## config.mk

```make
export PLATFORM = ihp-sg13g2
export DESIGN_NAME = packet_stream_arbiter
export DESIGN_NICKNAME = d
export VERILOG_FILES = /design/src/rtl/packet_stream_arbiter.sv
export SDC_FILE = /design/constraint.sdc
export NUM_CORES = 1
export LEC_CHECK = 0
export BUFFER_PORTS_ARGS = -buffer_cell sg13g2_buf_2
export CORE_MARGIN = 22
export CORE_UTILIZATION = 29
export DETAILED_ROUTE_END_ITERATION = 7
export GPL_ROUTABILITY_DRIVEN = 0
export PLACE_DENSITY = 0.58
export SLEW_MARGIN = 20
export SYNTH_ARGS = -nofsm -noshare
export SYNTH_HDL_FRONTEND = slang
export SYNTH_SLANG_ARGS = --single-unit
```

## constraint.sdc

```tcl
create_clock -name clk -period 2.7 [get_ports clk]
set_input_delay 0.27 -clock clk [delete_from_list [all_inputs] [get_ports clk]]
set_output_delay 0.27 -clock clk [all_outputs]
set_load 0.02 [all_outputs]
```

## src/rtl/packet_stream_arbiter.sv

```systemverilog
// Four-source packet stream arbiter.
// Round-robin selection at packet boundaries merges the sources into one
// registered stream. An owner that stalls for TIMEOUT cycles inside a packet
// is cut off with a synthetic end-of-packet beat.
module packet_stream_arbiter #(
    parameter int TIMEOUT = 16
) (
    input  logic         clk,
    input  logic         rst,
    input  logic [3:0]   src_valid,
    input  logic [3:0]   src_sop,
    input  logic [3:0]   src_eop,
    input  logic [127:0] src_data,
    output logic [3:0]   src_ready,
    output logic [3:0]   grant,
    output logic         out_valid,
    output logic         out_sop,
    output logic         out_eop,
    output logic [31:0]  out_data,
    output logic         busy,
    output logic         timeout_err,
    output logic [3:0]   timeout_count
);

    localparam logic [0:0] IDLE = 1'b0;
    localparam logic [0:0] XFER = 1'b1;

    logic [0:0]  state;
    logic [1:0]  last_grant;
    logic [7:0]  idle_cnt;
    logic [3:0]  req;
    logic        any_req;
    logic [1:0]  win_idx;
    logic [1:0]  cand;
    logic [1:0]  owner_idx;
    logic        xfer;
    logic        owner_sop;
    logic        owner_eop;
    logic [31:0] owner_data;
    logic        timeout_hit;

    // A request is a valid start-of-packet beat; anything else waits.
    assign req     = src_valid & src_sop;
    assign any_req = (req != 4'b0);

    // Grant is one-hot while a packet is owned, so a simple OR encode suffices.
    assign owner_idx  = {grant[3] | grant[2], grant[3] | grant[1]};
    assign xfer       = (state == XFER) && ((src_valid & grant) != 4'b0);
    assign owner_sop  = src_sop[owner_idx];
    assign owner_eop  = src_eop[owner_idx];
    assign owner_data = src_data[{owner_idx, 5'd0} +: 32];

    // A beat moving on the same cycle always beats the timeout.
    assign timeout_hit = (state == XFER) && !xfer && (idle_cnt == 8'(TIMEOUT));

    assign src_ready = grant;
    assign busy      = (state == XFER);

    // Round-robin search starting just after the previous owner; nearest wins.
    always_comb begin
        win_idx = last_grant;
        cand    = 2'd0;
        for (int k = 4; k >= 1; k--) begin
            cand = last_grant + 2'(k);
            if (req[cand]) begin
                win_idx = cand;
            end
        end
    end

    // Ownership FSM, idle watchdog and the registered merged output stage.
    always_ff @(posedge clk or posedge rst) begin
        if (rst) begin
            state         <= IDLE;
            grant         <= 4'b0;
            last_grant    <= 2'd3;
            idle_cnt      <= 8'd0;
            out_valid     <= 1'b0;
            out_sop       <= 1'b0;
            out_eop       <= 1'b0;
            out_data      <= 32'd0;
            timeout_err   <= 1'b0;
            timeout_count <= 4'd0;
        end else begin
            out_valid   <= 1'b0;
            out_sop     <= 1'b0;
            out_eop     <= 1'b0;
            timeout_err <= 1'b0;
            case (state)
                IDLE: begin
                    if (any_req) begin
                        grant    <= 4'b0001 << win_idx;
                        idle_cnt <= 8'd0;
                        state    <= XFER;
                    end
                end
                XFER: begin
                    if (xfer) begin
                        out_valid <= 1'b1;
                        out_sop   <= owner_sop;
                        out_eop   <= owner_eop;
                        out_data  <= owner_data;
                        idle_cnt  <= 8'd0;
                        if (owner_eop) begin
                            grant      <= 4'b0;
                            last_grant <= owner_idx;
                            state      <= IDLE;
                        end
                    end else if (timeout_hit) begin
                        out_valid   <= 1'b1;
                        out_eop     <= 1'b1;
                        out_data    <= 32'd0;
                        timeout_err <= 1'b1;
                        if (timeout_count != 4'hF) begin
                            timeout_count <= timeout_count + 4'd1;
                        end
                        grant      <= 4'b0;
                        last_grant <= owner_idx;
                        state      <= IDLE;
                    end else begin
                        idle_cnt <= idle_cnt + 8'd1;
                    end
                end
                default: begin
                    grant <= 4'b0;
                    state <= IDLE;
                end
            endcase
        end
    end

endmodule

```

# [Word-level counts from Yosys, hierarchy flattened]
# Cells that the tools add are included.
[word_totals] regBits=55 inputBits=142 out_inout_bits=49 wordCells=87
[op_classes] n_addsub=5 magnitude_cmp=4 n_eq_ne=7 n_shift=2 muxes=41 n_bitwise=6 reduce_logical=12
[ops] op="128-bit by 8-bit variable part select with 32-bit output" count=1
[ops] op="32-bit two-way mux" count=2
[ops] op="8-bit two-way mux" count=3
[ops] op="1-bit two-way mux" count=18
[ops] op="4-bit two-way mux" count=4
[ops] op="8-bit one-hot mux with 2 select lines" count=1
[ops] op="2-bit by 3-bit < comparator with 1-bit output, second input constant" count=4
[ops] op="2-bit two-way mux" count=6
[ops] op="1-bit binary-select mux with 2-bit select" count=5
[ops] op="8-bit by 1-bit adder with 8-bit output, second input constant" count=1
[ops] op="4-bit AND" count=2
[ops] op="8-bit by 5-bit == test with 1-bit output, second input constant" count=1
[ops] op="4-bit one-hot mux with 2 select lines" count=1
[ops] op="4-bit nonzero test" count=2
[ops] op="3-bit AND reduction" count=2
[ops] op="2-bit adder, second input constant" count=2
[ops] op="4-bit by 1-bit adder with 4-bit output, second input constant" count=1
[ops] op="4-bit != test, second input constant" count=1
[ops] op="2-bit AND reduction" count=2
[ops] op="4-bit AND reduction" count=1
[ops] op="1-bit by 2-bit left shift with 4-bit output, first input constant" count=1
[ops] op="1-bit logical AND" count=3
[ops] op="3-bit by 1-bit != test with 1-bit output, second input constant" count=1
[ops] op="3-bit by 2-bit != test with 1-bit output, second input constant" count=1
[ops] op="9 further kinds" count=11

# [Logic depth before layout (Yosys ltp)]
# Gate-level depths: netlist of the first run.
[depth] ltp_word=9 depth_mapped=8 ltp_nobuf=5

# [Least setup slack after synthesis of the first run]
# No wires, ideal clock.
[synth_timing] path_type="register to register" from="register grant[1]" to="register out_data[0]" setup_time_ps=119 arrival_time_ps=1079 required_time_ps=2581 setup_slack_ps=1503 stages_incl_launch_ff=9 path_buffers=3 period_less_slack_ps=1197 path_cell_list="dfrbpq_1 buf_4 nor2_1 buf_1 buf_2 mux2_1 mux2_1 a22oi_1 inv_1"
[synth_via] elab_chain_len=8 word_cells_on_any_way=11 cone_classes="1 x shift; 1 x mux; 2 x bitwise; 7 x reduce/logical"
[synth_rtl] element="from (decl)" line_no="15" rtl="output logic [3:0] grant,"
[synth_rtl] element="from (signal assigned)" line_no="92" rtl="grant <= 4'b0001 << win_idx;"
[synth_rtl] element="branches (longest 8 deep; another with 128-bit by 8-bit variable part select with 32-bit output)"
[synth_rtl] element="to (signal assigned)" line_no="102" rtl="out_data <= owner_data;"
[synth_rtl] element="to (decl)" line_no="19" rtl="output logic [31:0] out_data,"
# Several ways; the timed one is not identified.
# A chain may end at the register's enable or synchronous reset.

# [Worst setup path in the final report of the first run]
[layout_timing] from="register grant[3]" to="register out_data[14]"
# Same word-level chain as after synthesis.

==> summary.txt, run 1 <==
Drt
  – Post-route DRC: 0
  – Final WL: 18.2 mm
  – Vias per cell: ~5.7
  – Wirelength per Cell: 31.8 um
  – DRT iter0 DRCs: between 150 and 200
  – Metal4 routed WL: 182 um
  – Routed Metal2 length: 10.0 mm
  – Post-route ant nets: 0
  – Routed vias: 3,229
  – Metal3 Routed Length: 7.94 mm
  – 1st-pass router iterations: 4

Floorplan
  – Core area: 22,000 um^2
  – Row cnt: 39
  – # IOs: 191
  – Chip height: ~190 um
  – Well tap count: 0
  – Initial core utilization: 0.295
  – Die area: 37,500 um^2
  – Die boundary width: roughly 190 um

Clock tree
  – Clock sinks: 55
  – Skew-Pair Late Insertion Delay: 0.17 ns
  – Clk pin slew, worst setup/hold paths: 0.03 ns
  – Clk buf depth: 2
  – Root Buffer: buf_8
  – H-tree lvl count: 3
  – Hold buffer count at CTS: 0
  – Clock buffer count from CTS: 9
  – Post-cts resize count: 0
  – Postcts setup bufs: 0
  – CTS tree: built

STA
  – Total negative setup slack: 0 ns
  – Unrepaired setup endpoints after global routing: false
  – Slew Viols, Final: 0
  – Tcrit/Tclk final: 0.593
  – Final Setup Violations: 0
  – Worst slew pin tran: 0.348 ns
  – Worst Skew: 0.00212 ns
  – Worst slew margin: 0.861
  – Max Freq: 0.625 GHz
  – Minimum clock period: approximately 1.6 ns
  – Pins over their fanout limit: 0
  – Endpoints failing hold: 0

Power
  – Static Leakage: 904 nW
  – Combinational Power Share: 0.467
  – Clock share of power: 0.113
  – Flop pwr share: 0.421
  – Switching pwr: about 0.0012 W
  – Maximum vdd drop: 4.79 mV
  – Switching part of the total power: 0.311
  – Pint: 0.00267 W
  – P per Cell Area: 462 nW/um^2

Yosys
  – Sequential element share of the synthesized area: 0.415
  – Most frequent cell after synthesis: mux2_1
  – Synth area leader: dfrbpq_1
  – Syn Area/Cell: between 15 and 20 um^2
  – Post-synth top flop: dfrbpq_1
  – Synth top area cells: dfrbpq_1 (41%), mux2_1 (30%), a22oi_1 (6.3%)
  – Yosys reg bits: 55
  – Distinct cells, synth: 28
  – Top cells by count, synth: mux2_1 (108), dfrbpq_1 (55), inv_1 (42)
  – Top cell type's share of synthesized area: 0.415
  – YS warnings: 1
  – Syn Std Cell Area: approximately 6500 um^2
  – Post-Syn Nets: 507
  – Cell count after synthesis: 365

GRT
  – Remaining Overflow, GRT: 0
  – Grt peak-use layer: Metal2
  – Metal4 usage: 0.000364
  – First-pass GRT wire length: 26.0 mm
  – GR Util Metal3: 0.103
  – Pin count of the biggest net entering global routing: 9
  – Antenna violations before repair: 0
  – Metal2 Use GR: 0.156
  – Overall Global Routing Usage: 0.0635
  – Vias in the first global route: 3,549

Final layout
  – Area delta synth->final: 29.2%
  – Share of cells above drive strength 1: 0.357
  – Fillers: 1,387
  – Antenna cell count: 0
  – Final nets: between 700 and 800
  – Finished Core Util: 0.381

Run status
  – Outcome: finished, final reports clean

Worst setup path
  – Worst Path Arrival: around 1.7 ns
  – Crit path depth: 8
  – Register-to-Register Path Depth: 8
  – Worst Setup End Kind: flip-flop
  – Cell family with most CP delay: buffers and inverters
  – Cell Chain, Critical Path: buf_1 > a22oi_1 > a21oi_1 > buf_1 > buf_1 > buf_1 > a22oi_1 > inv_1
  – Worst r2r src: grant[3]$_DFFE_PP0P_
  – Max incr delay on CP: 0.25 ns
  – Most frequent CP cell: buf_1
  – Worst Path Class, Setup: reg2reg
  – Startpoint types: flip-flop
  – Slowest stage cell, crit path: a21oi_1
  – Crit path buf inv count: 5
  – Crit-path max FO: 8
  – CP Launch Point: grant[3]$_DFFE_PP0P_
  – Flop2flop setup slack: 1.10 ns
  – WP data required: 2.76 ns

Hold path
  – Hold Path Depth: 2
  – Worst hold path type: reg2reg
  – Hold path startpoint: idle_cnt[3]$_DFFE_PP0P_

Job
  – Max cap viols: 0

Placement
  – Detailed placement HPWL: 15.5 mm
  – Port Buffer Count: 190
final timing paths:
| check | end |
|---|---|
| worst max-delay path | out_data[14]$_DFFE_PP0P_ |
| worst min-delay path | idle_cnt[3]$_DFFE_PP0P_ |
| worst max register to register | out_data[14]$_DFFE_PP0P_ |
| worst min register to register | idle_cnt[3]$_DFFE_PP0P_ |
| max in group asynchronous | out_data[24]$_DFFE_PP0P_ |
| min in group asynchronous | timeout_count[1]$_DFFE_PP0P_ |
cell type report:
class                           count  area [um^2]  share of cell area
Timing Repair Buffer              228         2020               0.240
Sequential cell                    55         2690               0.321
Clock buffer                        9          212              0.0253
Clock inverter                      1         5.44            0.000649
Inverter                           42          229              0.0272
Multi-Input combinational cell    236         3230               0.385
per-layer routing:
layer / vias up / share of wire
Metal2: 1457 / 0.55
Metal4: 2 / 0.010
Metal3: 31 / 0.44
Metal5: - / 0.0020
Metal1: 1739 / -
per-stage QoR:
stage	hold slack (ns)	setup slack [ns]	total power [W]	area, um^2	instances
floorplan	0.271	1.26	0.00295	6500	365
global placement	0.284	1.13	0.00347	8170	561
detailed placement	0.296	1.07	0.00349	8170	561
CTS	0.304	1.07	0.00393	8390	571
global route	0.326	0.946	0.00412	8390	571
finish	0.302	1.10	0.00387	8390	571
layout by cell type, fill, tap and decap left out, types with 2 or more instances in the layout:
cell,instances
buf_2,190
mux2_1,108
dfrbpq_1,55
inv_1,43
a22oi_1,38
buf_1,37
o21ai_1,17
a21oi_1,13
nand2_1,12
buf_8,10
nor2_1,8
nand3_1,8
a21o_1,5
nand2b_1,4
and2_1,3
and3_1,3
nor2b_1,3
nor2_2,2
or3_1,2
nor3_1,2
and4_1,2
registers in the layout (all words and copies together) (netlist names):
name	flops
busy	1
grant	4
idle_cnt	8
last_grant	2
out_data	32
out_eop	1
out_sop	1
out_valid	1
timeout_count	4
timeout_err	1
cell families (layout without fill, tap and decap cells):
family | count (synthesis) | in the layout | share of synthesized area
xor gates and xnor gates | 1 | 1 | 0.00224
and+or+nand+nor | 54 | 54 | 0.0785
DFF | 55 | 55 | 0.415
AOI/OAI and AO/OA | 73 | 73 | 0.115
buffers and inverters | 74 | 280 | 0.0874
muxes | 108 | 108 | 0.302
power groups by stage:
| stage | Clock [W] | Combinational, W | Sequential (W) |
|---|---|---|---|
| 6_report | 0.000437 | 0.00181 | 0.00163 |
| 5_1_grt | 0.000479 | 0.00199 | 0.00166 |
| 4_1_cts | 0.000450 | 0.00185 | 0.00164 |
| 3_5_place_dp | 0 | 0.00185 | 0.00164 |
| 3_3_place_gp | 0 | 0.00183 | 0.00164 |
| 2_1_floorplan | 0 | 0.00120 | 0.00175 |
worst register-to-register path, stage by stage, from the launching register on:
cell	delay, ns
dfrbpq_1	0.19
buf_1	0.15
a22oi_1	0.14
a21oi_1	0.25
buf_1	0.22
buf_1	0.19
buf_1	0.21
a22oi_1	0.10
inv_1	0.04
(Power assumes the default switching activity.)
==> run 2: changes to the inputs <==
Settings changed: ABC_AREA set to 1, PLACE_DENSITY 0.58 to 0.6.
Clock period 2.7 ns to 1.4 ns, I/O delays scaled along.
==> run 2 against run 1 <==
Net effect: sequential power up 94%; setup slack worse by 0.98 ns; combinational power up 78%; largest cell class unchanged; critical path depth down 1; global-route usage up 0.61 points; wire length up 10%; first-iteration DRC count up 55%; final cell count up 23%; sequential share of layout area down 1.1 points; clock skew up 0.00067 ns; critical endpoint is now out_data[5]$_DFFE_PP0P_; design area up 3.5%; sequential cell count unchanged.
==> summary.txt, run 2 <==
Placement
  – Detailed placement HPWL: 17.2 mm
  – Placed cell area: 8450 um^2
  – Port Buffer Count: 190

Worst setup path
  – WP data required: 1.46 ns
  – Crit-path max FO: 8
  – Register-to-Register Path Depth: 7
  – Worst Path Arrival: 1.35 ns
  – Reg2reg end: out_data[5]$_DFFE_PP0P_
  – Worst Path Class, Setup: reg2reg
  – Worst Setup End Kind: flip-flop
  – Worst r2r src: grant[1]$_DFFE_PP0P_
  – Flop2flop setup slack: 0.12 ns
  – Startpoint types: flip-flop

Run status
  – Outcome: finished, final reports clean

GRT
  – Vias in the first global route: about 4,200
  – Pin count of the biggest net entering global routing: 9
  – Remaining Overflow, GRT: 0
  – Antenna violations before repair: 0
  – Overall Global Routing Usage: 0.0696
  – First-pass GRT wire length: 29.9 mm

Yosys
  – YS warnings: 1
  – Cell count after synthesis: 477
  – Sequential element share of the synthesized area: 0.410
  – Top cells by count, synth: nand2_1 (116), nand2b_1 (77), dfrbpq_1 (55)
  – Synth top area cells: dfrbpq_1 (41%), nand2_1 (13%), nand2b_1 (11%)
  – Post-Syn Nets: 619
  – Most frequent cell after synthesis: nand2_1
  – Syn Std Cell Area: 6580 um^2
  – Yosys reg bits: 55
  – Top cell type's share of synthesized area: 0.410
  – Syn Area/Cell: 13.8 um^2
  – Synth area leader: dfrbpq_1
  – Post-synth top flop: dfrbpq_1
  – Distinct cells, synth: 22

Clock tree
  – Postcts setup bufs: 0
  – Clock buffer count from CTS: 9
  – H-tree lvl count: 3
  – Clock sinks: 55
  – Clk buf depth: 2
  – CTS tree: built
  – Clk pin slew, worst setup/hold paths: 0.03 ns
  – Root Buffer: buf_8
  – Hold buffer count at CTS: 0
  – Skew-Pair Late Insertion Delay: 0.18 ns

Drt
  – Post-route DRC: 0
  – Wirelength per Cell: 28.6 um
  – Routed vias: about 4,000
  – 1st-pass router iterations: 4
  – Vias per cell: 5.59
  – Final WL: approximately 20 mm
  – DRT iter0 DRCs: approximately 240
  – Post-route ant nets: 0

STA
  – WHS: 0.223 ns
  – Worst Skew: 0.00278 ns
  – Worst slew pin tran: 0.246 ns
  – Total negative setup slack: 0 ns
  – Pins over their fanout limit: 0
  – Unrepaired setup endpoints after global routing: false
  – Slew Viols, Final: 0
  – Tcrit/Tclk final: 0.917
  – Minimum clock period: 1.28 ns
  – Max Freq: 0.779 GHz
  – Final Setup Violations: 0
  – Worst slew margin: 0.902
  – Endpoints failing hold: 0

Final layout
  – Number of flip-flops in the largest register: 32
  – Antenna cell count: 0
  – Largest regs: out_data: 32 flops, idle_cnt: 8 flops
  – Design area: 8690 um^2
  – Final nets: 845
  – Most frequent cells in the layout: buf_2 (207), nand2_1 (116), nand2b_1 (77)
  – Commonest non-fill, non-tap cell in the layout: buf_2
  – Finished Core Util: 0.392
  – Share of cells above drive strength 1: 0.332
  – Area delta synth->final: 32.1%
  – Largest Register: out_data

Hold path
  – Hold EP: out_data[14]$_DFFE_PP0P_
  – Hold Path Depth: 4
  – Hold path startpoint: src_data[78]
  – Worst hold path type: in2reg

Power
  – Total power: 0.00722 W
  – Static Leakage: 883 nW
  – Maximum vdd drop: 18.5 mV
  – P per Cell Area: 831 nW/um^2

Floorplan
  – Die boundary width: 195 um
  – Initial core utilization: 0.297
  – # IOs: about 190
  – Die area: 37,900 um^2
  – Row cnt: 39
  – Core area: 22,100 um^2
  – Well tap count: 0
  – Chip height: 195 um

Job
  – Max cap viols: 0
[run 2: worst max-delay path: stages, from the launching register on]
cell and delay, ns:
dfrbpq_1 0.21, buf_1 0.17, buf_1 0.20, buf_1 0.22
nand2b_1 0.10, nand2_1 0.06, a221oi_1 0.08, a21o_1 0.13
[run 2: cells by family (layout without fill, tap and decap cells)]
logic type,after synthesis,after routing,synth area share
DFF,55,55,0.410
buffers and inverters,61,286,0.0772
and+or+nand+nor,240,240,0.298
xor gates and xnor gates,4,4,0.00883
AOI/OAI and AO/OA,117,117,0.206
[run 2: per-layer routing]
layer / track usage / wire [um]
Metal2: 0.170 / 10600
Metal3: 0.114 / 9240
Metal4: 0 / 220
Metal5: 0 / 0
[run 2: per-stage QoR]
step                      std cells  worst slack (ns)
after global placement          692            0.0634
after detailed placement        692           -0.0102
after CTS                       702            0.0324
after floorplan                 477            0.0885
final                           702             0.116
after global routing            702           0.00902
[run 2: worst max path at each step]
stage                                  startpoint                       end  slack (ns)  cells after the start
after CTS                    grant[3]$_DFFE_PP0P_  out_data[19]$_DFFE_PP0P_        0.03                      8
final                        grant[1]$_DFFE_PP0P_   out_data[5]$_DFFE_PP0P_        0.12                      7
after floorplan                               rst            busy$_DFF_PP0_        0.09                      1
after global routing      idle_cnt[0]$_DFFE_PP0P_  out_data[20]$_DFFE_PP0P_       0.009                     10
after global placement       grant[3]$_DFFE_PP0P_  out_data[18]$_DFFE_PP0P_        0.06                      8
after detailed placement     grant[3]$_DFFE_PP0P_  out_data[19]$_DFFE_PP0P_       -0.01                      8
[run 2: final cells by class]
cell class	instances	area [um^2]
fillers	1473	13500
multi-input cells	361	3380
flip-flops and latches	55	2700
repair buffers	249	2230
clock buffers	9	212
inverters	27	165
clock inverters	1	5.44
[run 2: what timing repair did]
item	in CTS	in global routing
resized for setup	1	9
endpoints found under the hold margin	0	0
pin swaps	0	1
endpoints found under the setup margin	1	30
[run 2: where the power goes]
| part | switching (W) | internal (W) |
|---|---|---|
| logic | 0.00191 | 0.00131 |
| registers | 0.000210 | 0.00295 |
| clock network | 0.000372 | 0.000475 |
==> run 3: changes to the inputs <==
Settings changed: PLACE_DENSITY 0.6 to 0.58.
Clock period 1.4 ns to 1.21 ns, I/O delays scaled along.
==> run 3 against run 2 <==
Net effect: first-iteration DRC count fell by 26%; total power increased by 21%; non-clock buffer count rose by 18; largest power group unchanged; final cell count grew 3.4%; highest routed layer unchanged; core utilization rose by 1.8 points; worst hold slack got worse by 0.022 ns; combinational power increased by 25%; wire length up 0.46%.
==> summary.txt, run 3 (synthesized netlist as in run 2, its figures left out) <==
Run status
  – Outcome: finished, final reports clean

Final layout
  – Commonest non-fill, non-tap cell in the layout: buf_2
  – Design area: 9080 um^2
  – Final nets: ~860
  – Largest Register: out_data
  – Antenna cell count: 0
  – Largest regs: out_data: 32 flops, idle_cnt: 8 flops
  – Finished Core Util: 0.410
  – Area delta synth->final: 38.1%
  – Number of flip-flops in the largest register: 32
  – Share of cells above drive strength 1: 0.364
  – Most frequent cells in the layout: buf_2 (205), nand2_1 (111), nand2b_1 (77)

STA
  – Total negative setup slack: 0 ns
  – WHS: 0.201 ns
  – Endpoints failing hold: 0
  – Max Freq: 0.865 GHz
  – Unrepaired setup endpoints after global routing: true
  – Worst slew margin: 0.911
  – Pins over their fanout limit: 0
  – Minimum clock period: 1.16 ns
  – Final Setup Violations: 0
  – Tcrit/Tclk final: 0.956
  – Slew Viols, Final: 0
  – Worst slew pin tran: 0.223 ns
  – Worst Skew: 0.00369 ns

Placement
  – Placed cell area: 8550 um^2
  – Port Buffer Count: between 150 and 200
  – Detailed placement HPWL: 17.2 mm

Clock tree
  – Clk buf depth: 2
  – Root Buffer: buf_8
  – Clk pin slew, worst setup/hold paths: 0.03 ns
  – Skew-Pair Late Insertion Delay: 0.18 ns
  – H-tree lvl count: 3
  – CTS tree: built
  – Clock buffer count from CTS: 9
  – Clock sinks: 55
  – Hold buffer count at CTS: 0

Worst setup path
  – WP data required: 1.27 ns
  – Crit-path max FO: 4
  – Max incr delay on CP: 0.20 ns
  – Most frequent CP cell: nand2_2
  – Flop2flop setup slack: 0.05 ns
  – Worst Setup End Kind: flip-flop
  – Slowest stage cell, crit path: dfrbpq_2
  – Worst Path Arrival: 1.21 ns
  – Cell Chain, Critical Path: buf_8 > nand2_2 > o21ai_1 > nor2_2 > nor2_2 > buf_1 > nand2_2 > nand3_1 > buf_2 > nand2_2 > nand2_1
  – Worst r2r src: grant[1]$_DFFE_PP0P_
  – Register-to-Register Path Depth: 11
  – Startpoint types: flip-flop
  – Reg2reg end: grant[1]$_DFFE_PP0P_
  – Worst Path Class, Setup: reg2reg

Floorplan
  – Row cnt: 39
  – # IOs: about 190
  – Die area: between 30,000 and 40,000 um^2
  – Die boundary width: 195 um
  – Chip height: 195 um
  – Initial core utilization: 0.297
  – Core area: 22,100 um^2
  – Well tap count: 0

Drt
  – Post-route DRC: 0
  – Final WL: 20.2 mm
  – Post-route ant nets: 0
  – Routed vias: 4,005
  – DRT iter0 DRCs: 180
  – 1st-pass router iterations: 4
  – Vias per cell: roughly 5.5
  – Wirelength per Cell: 27.8 um

GRT
  – Overall Global Routing Usage: 0.0687
  – Antenna violations before repair: 0
  – Pin count of the biggest net entering global routing: 9
  – Remaining Overflow, GRT: 0
  – Vias in the first global route: 4,199
  – First-pass GRT wire length: 29.5 mm

Power
  – P per Cell Area: 961 nW/um^2
  – Static Leakage: between 800 and 900 nW
  – Maximum vdd drop: about 17 mV

Hold path
  – Worst hold path type: in2reg
  – Hold path startpoint: src_data[65]
  – Hold EP: out_data[1]$_DFFE_PP0P_
  – Hold Path Depth: 4

Job
  – Max cap viols: 0
==> run 3: cell types whose count changed in the layout (fill, tap and decap cells not counted), moves of 3 or more <==
cell | before | now
buf_8 | 11 | 17
nor2_1 | 14 | 8
inv_1 | 24 | 21
buf_4 | 2 | 8
buf_1 | 38 | 52
inv_2 | 1 | 4
nor2_2 | 1 | 7
nand2_1 | 116 | 111
nand2_2 | 6 | 11
==> run 3: metal layers <==
layer   global-route usage  vias to the layer above  routed length, um
Metal1                   -                     2140                  -
Metal5                   0                        -                  0
Metal4                   0                        0                209
Metal2               0.179                     1816              11500
Metal3               0.105                       49               8420
==> run 3: timing repair <==
action | 4_1_cts | 5_1_grt
resized for setup | 5 | 45
endpoints found under the setup margin | 27 | 36
cloned | 0 | 0
setup buffers | 0 | 5
pin swaps | 1 | 10
==> run 3: critical path, delay by kind of cell (launching register included) <==
family                 cells  cell delay (ns)
buffers and inverters      3             0.31
AO/OA/AOI/OAI              1             0.09
flip-flops                 1             0.20
AND/OR/NAND/NOR            7             0.44
==> run 3: power by group <==
group	internal, W	switching [W]
clock	0.000606	0.000460
sequential	0.00341	0.000240
combinational	0.00172	0.00229
==> run 3: worst max path at each step <==
| stage | from | endpoint | slack, ns | depth (start not counted) |
|---|---|---|---|---|
| after floorplan | grant[1]$_DFFE_PP0P_ | out_data[17]$_DFFE_PP0P_ | 0.06 | 9 |
| after global placement | grant[1]$_DFFE_PP0P_ | out_data[20]$_DFFE_PP0P_ | 0.006 | 10 |
| after detailed placement | grant[3]$_DFFE_PP0P_ | out_data[9]$_DFFE_PP0P_ | -0.07 | 7 |
| after CTS | grant[3]$_DFFE_PP0P_ | out_data[7]$_DFFE_PP0P_ | 0.01 | 8 |
| after global routing | grant[1]$_DFFE_PP0P_ | grant[1]$_DFFE_PP0P_ | -0.05 | 11 |
| final | grant[1]$_DFFE_PP0P_ | grant[1]$_DFFE_PP0P_ | 0.05 | 11 |
==> run 3: stage by stage <==
step / power, W / setup slack, ns / cells
4_1_cts: 0.00853 / 0.0144 / 721
3_5_place_dp: 0.00741 / -0.0738 / 705
5_1_grt: 0.00929 / -0.0471 / 726
3_3_place_gp: 0.00733 / 0.00579 / 705
6_report: 0.00873 / 0.0535 / 726
2_1_floorplan: 0.00604 / 0.0620 / 477
==> run 3: final cells by class <==
type                       instances  area, um^2
clock inverter                     1        5.44
clock buffer                      15         256
fill                            1453       13100
multi-input combinational        361        3450
inverter                          27         171
timing repair buffer             267        2500
sequential                        55        2700
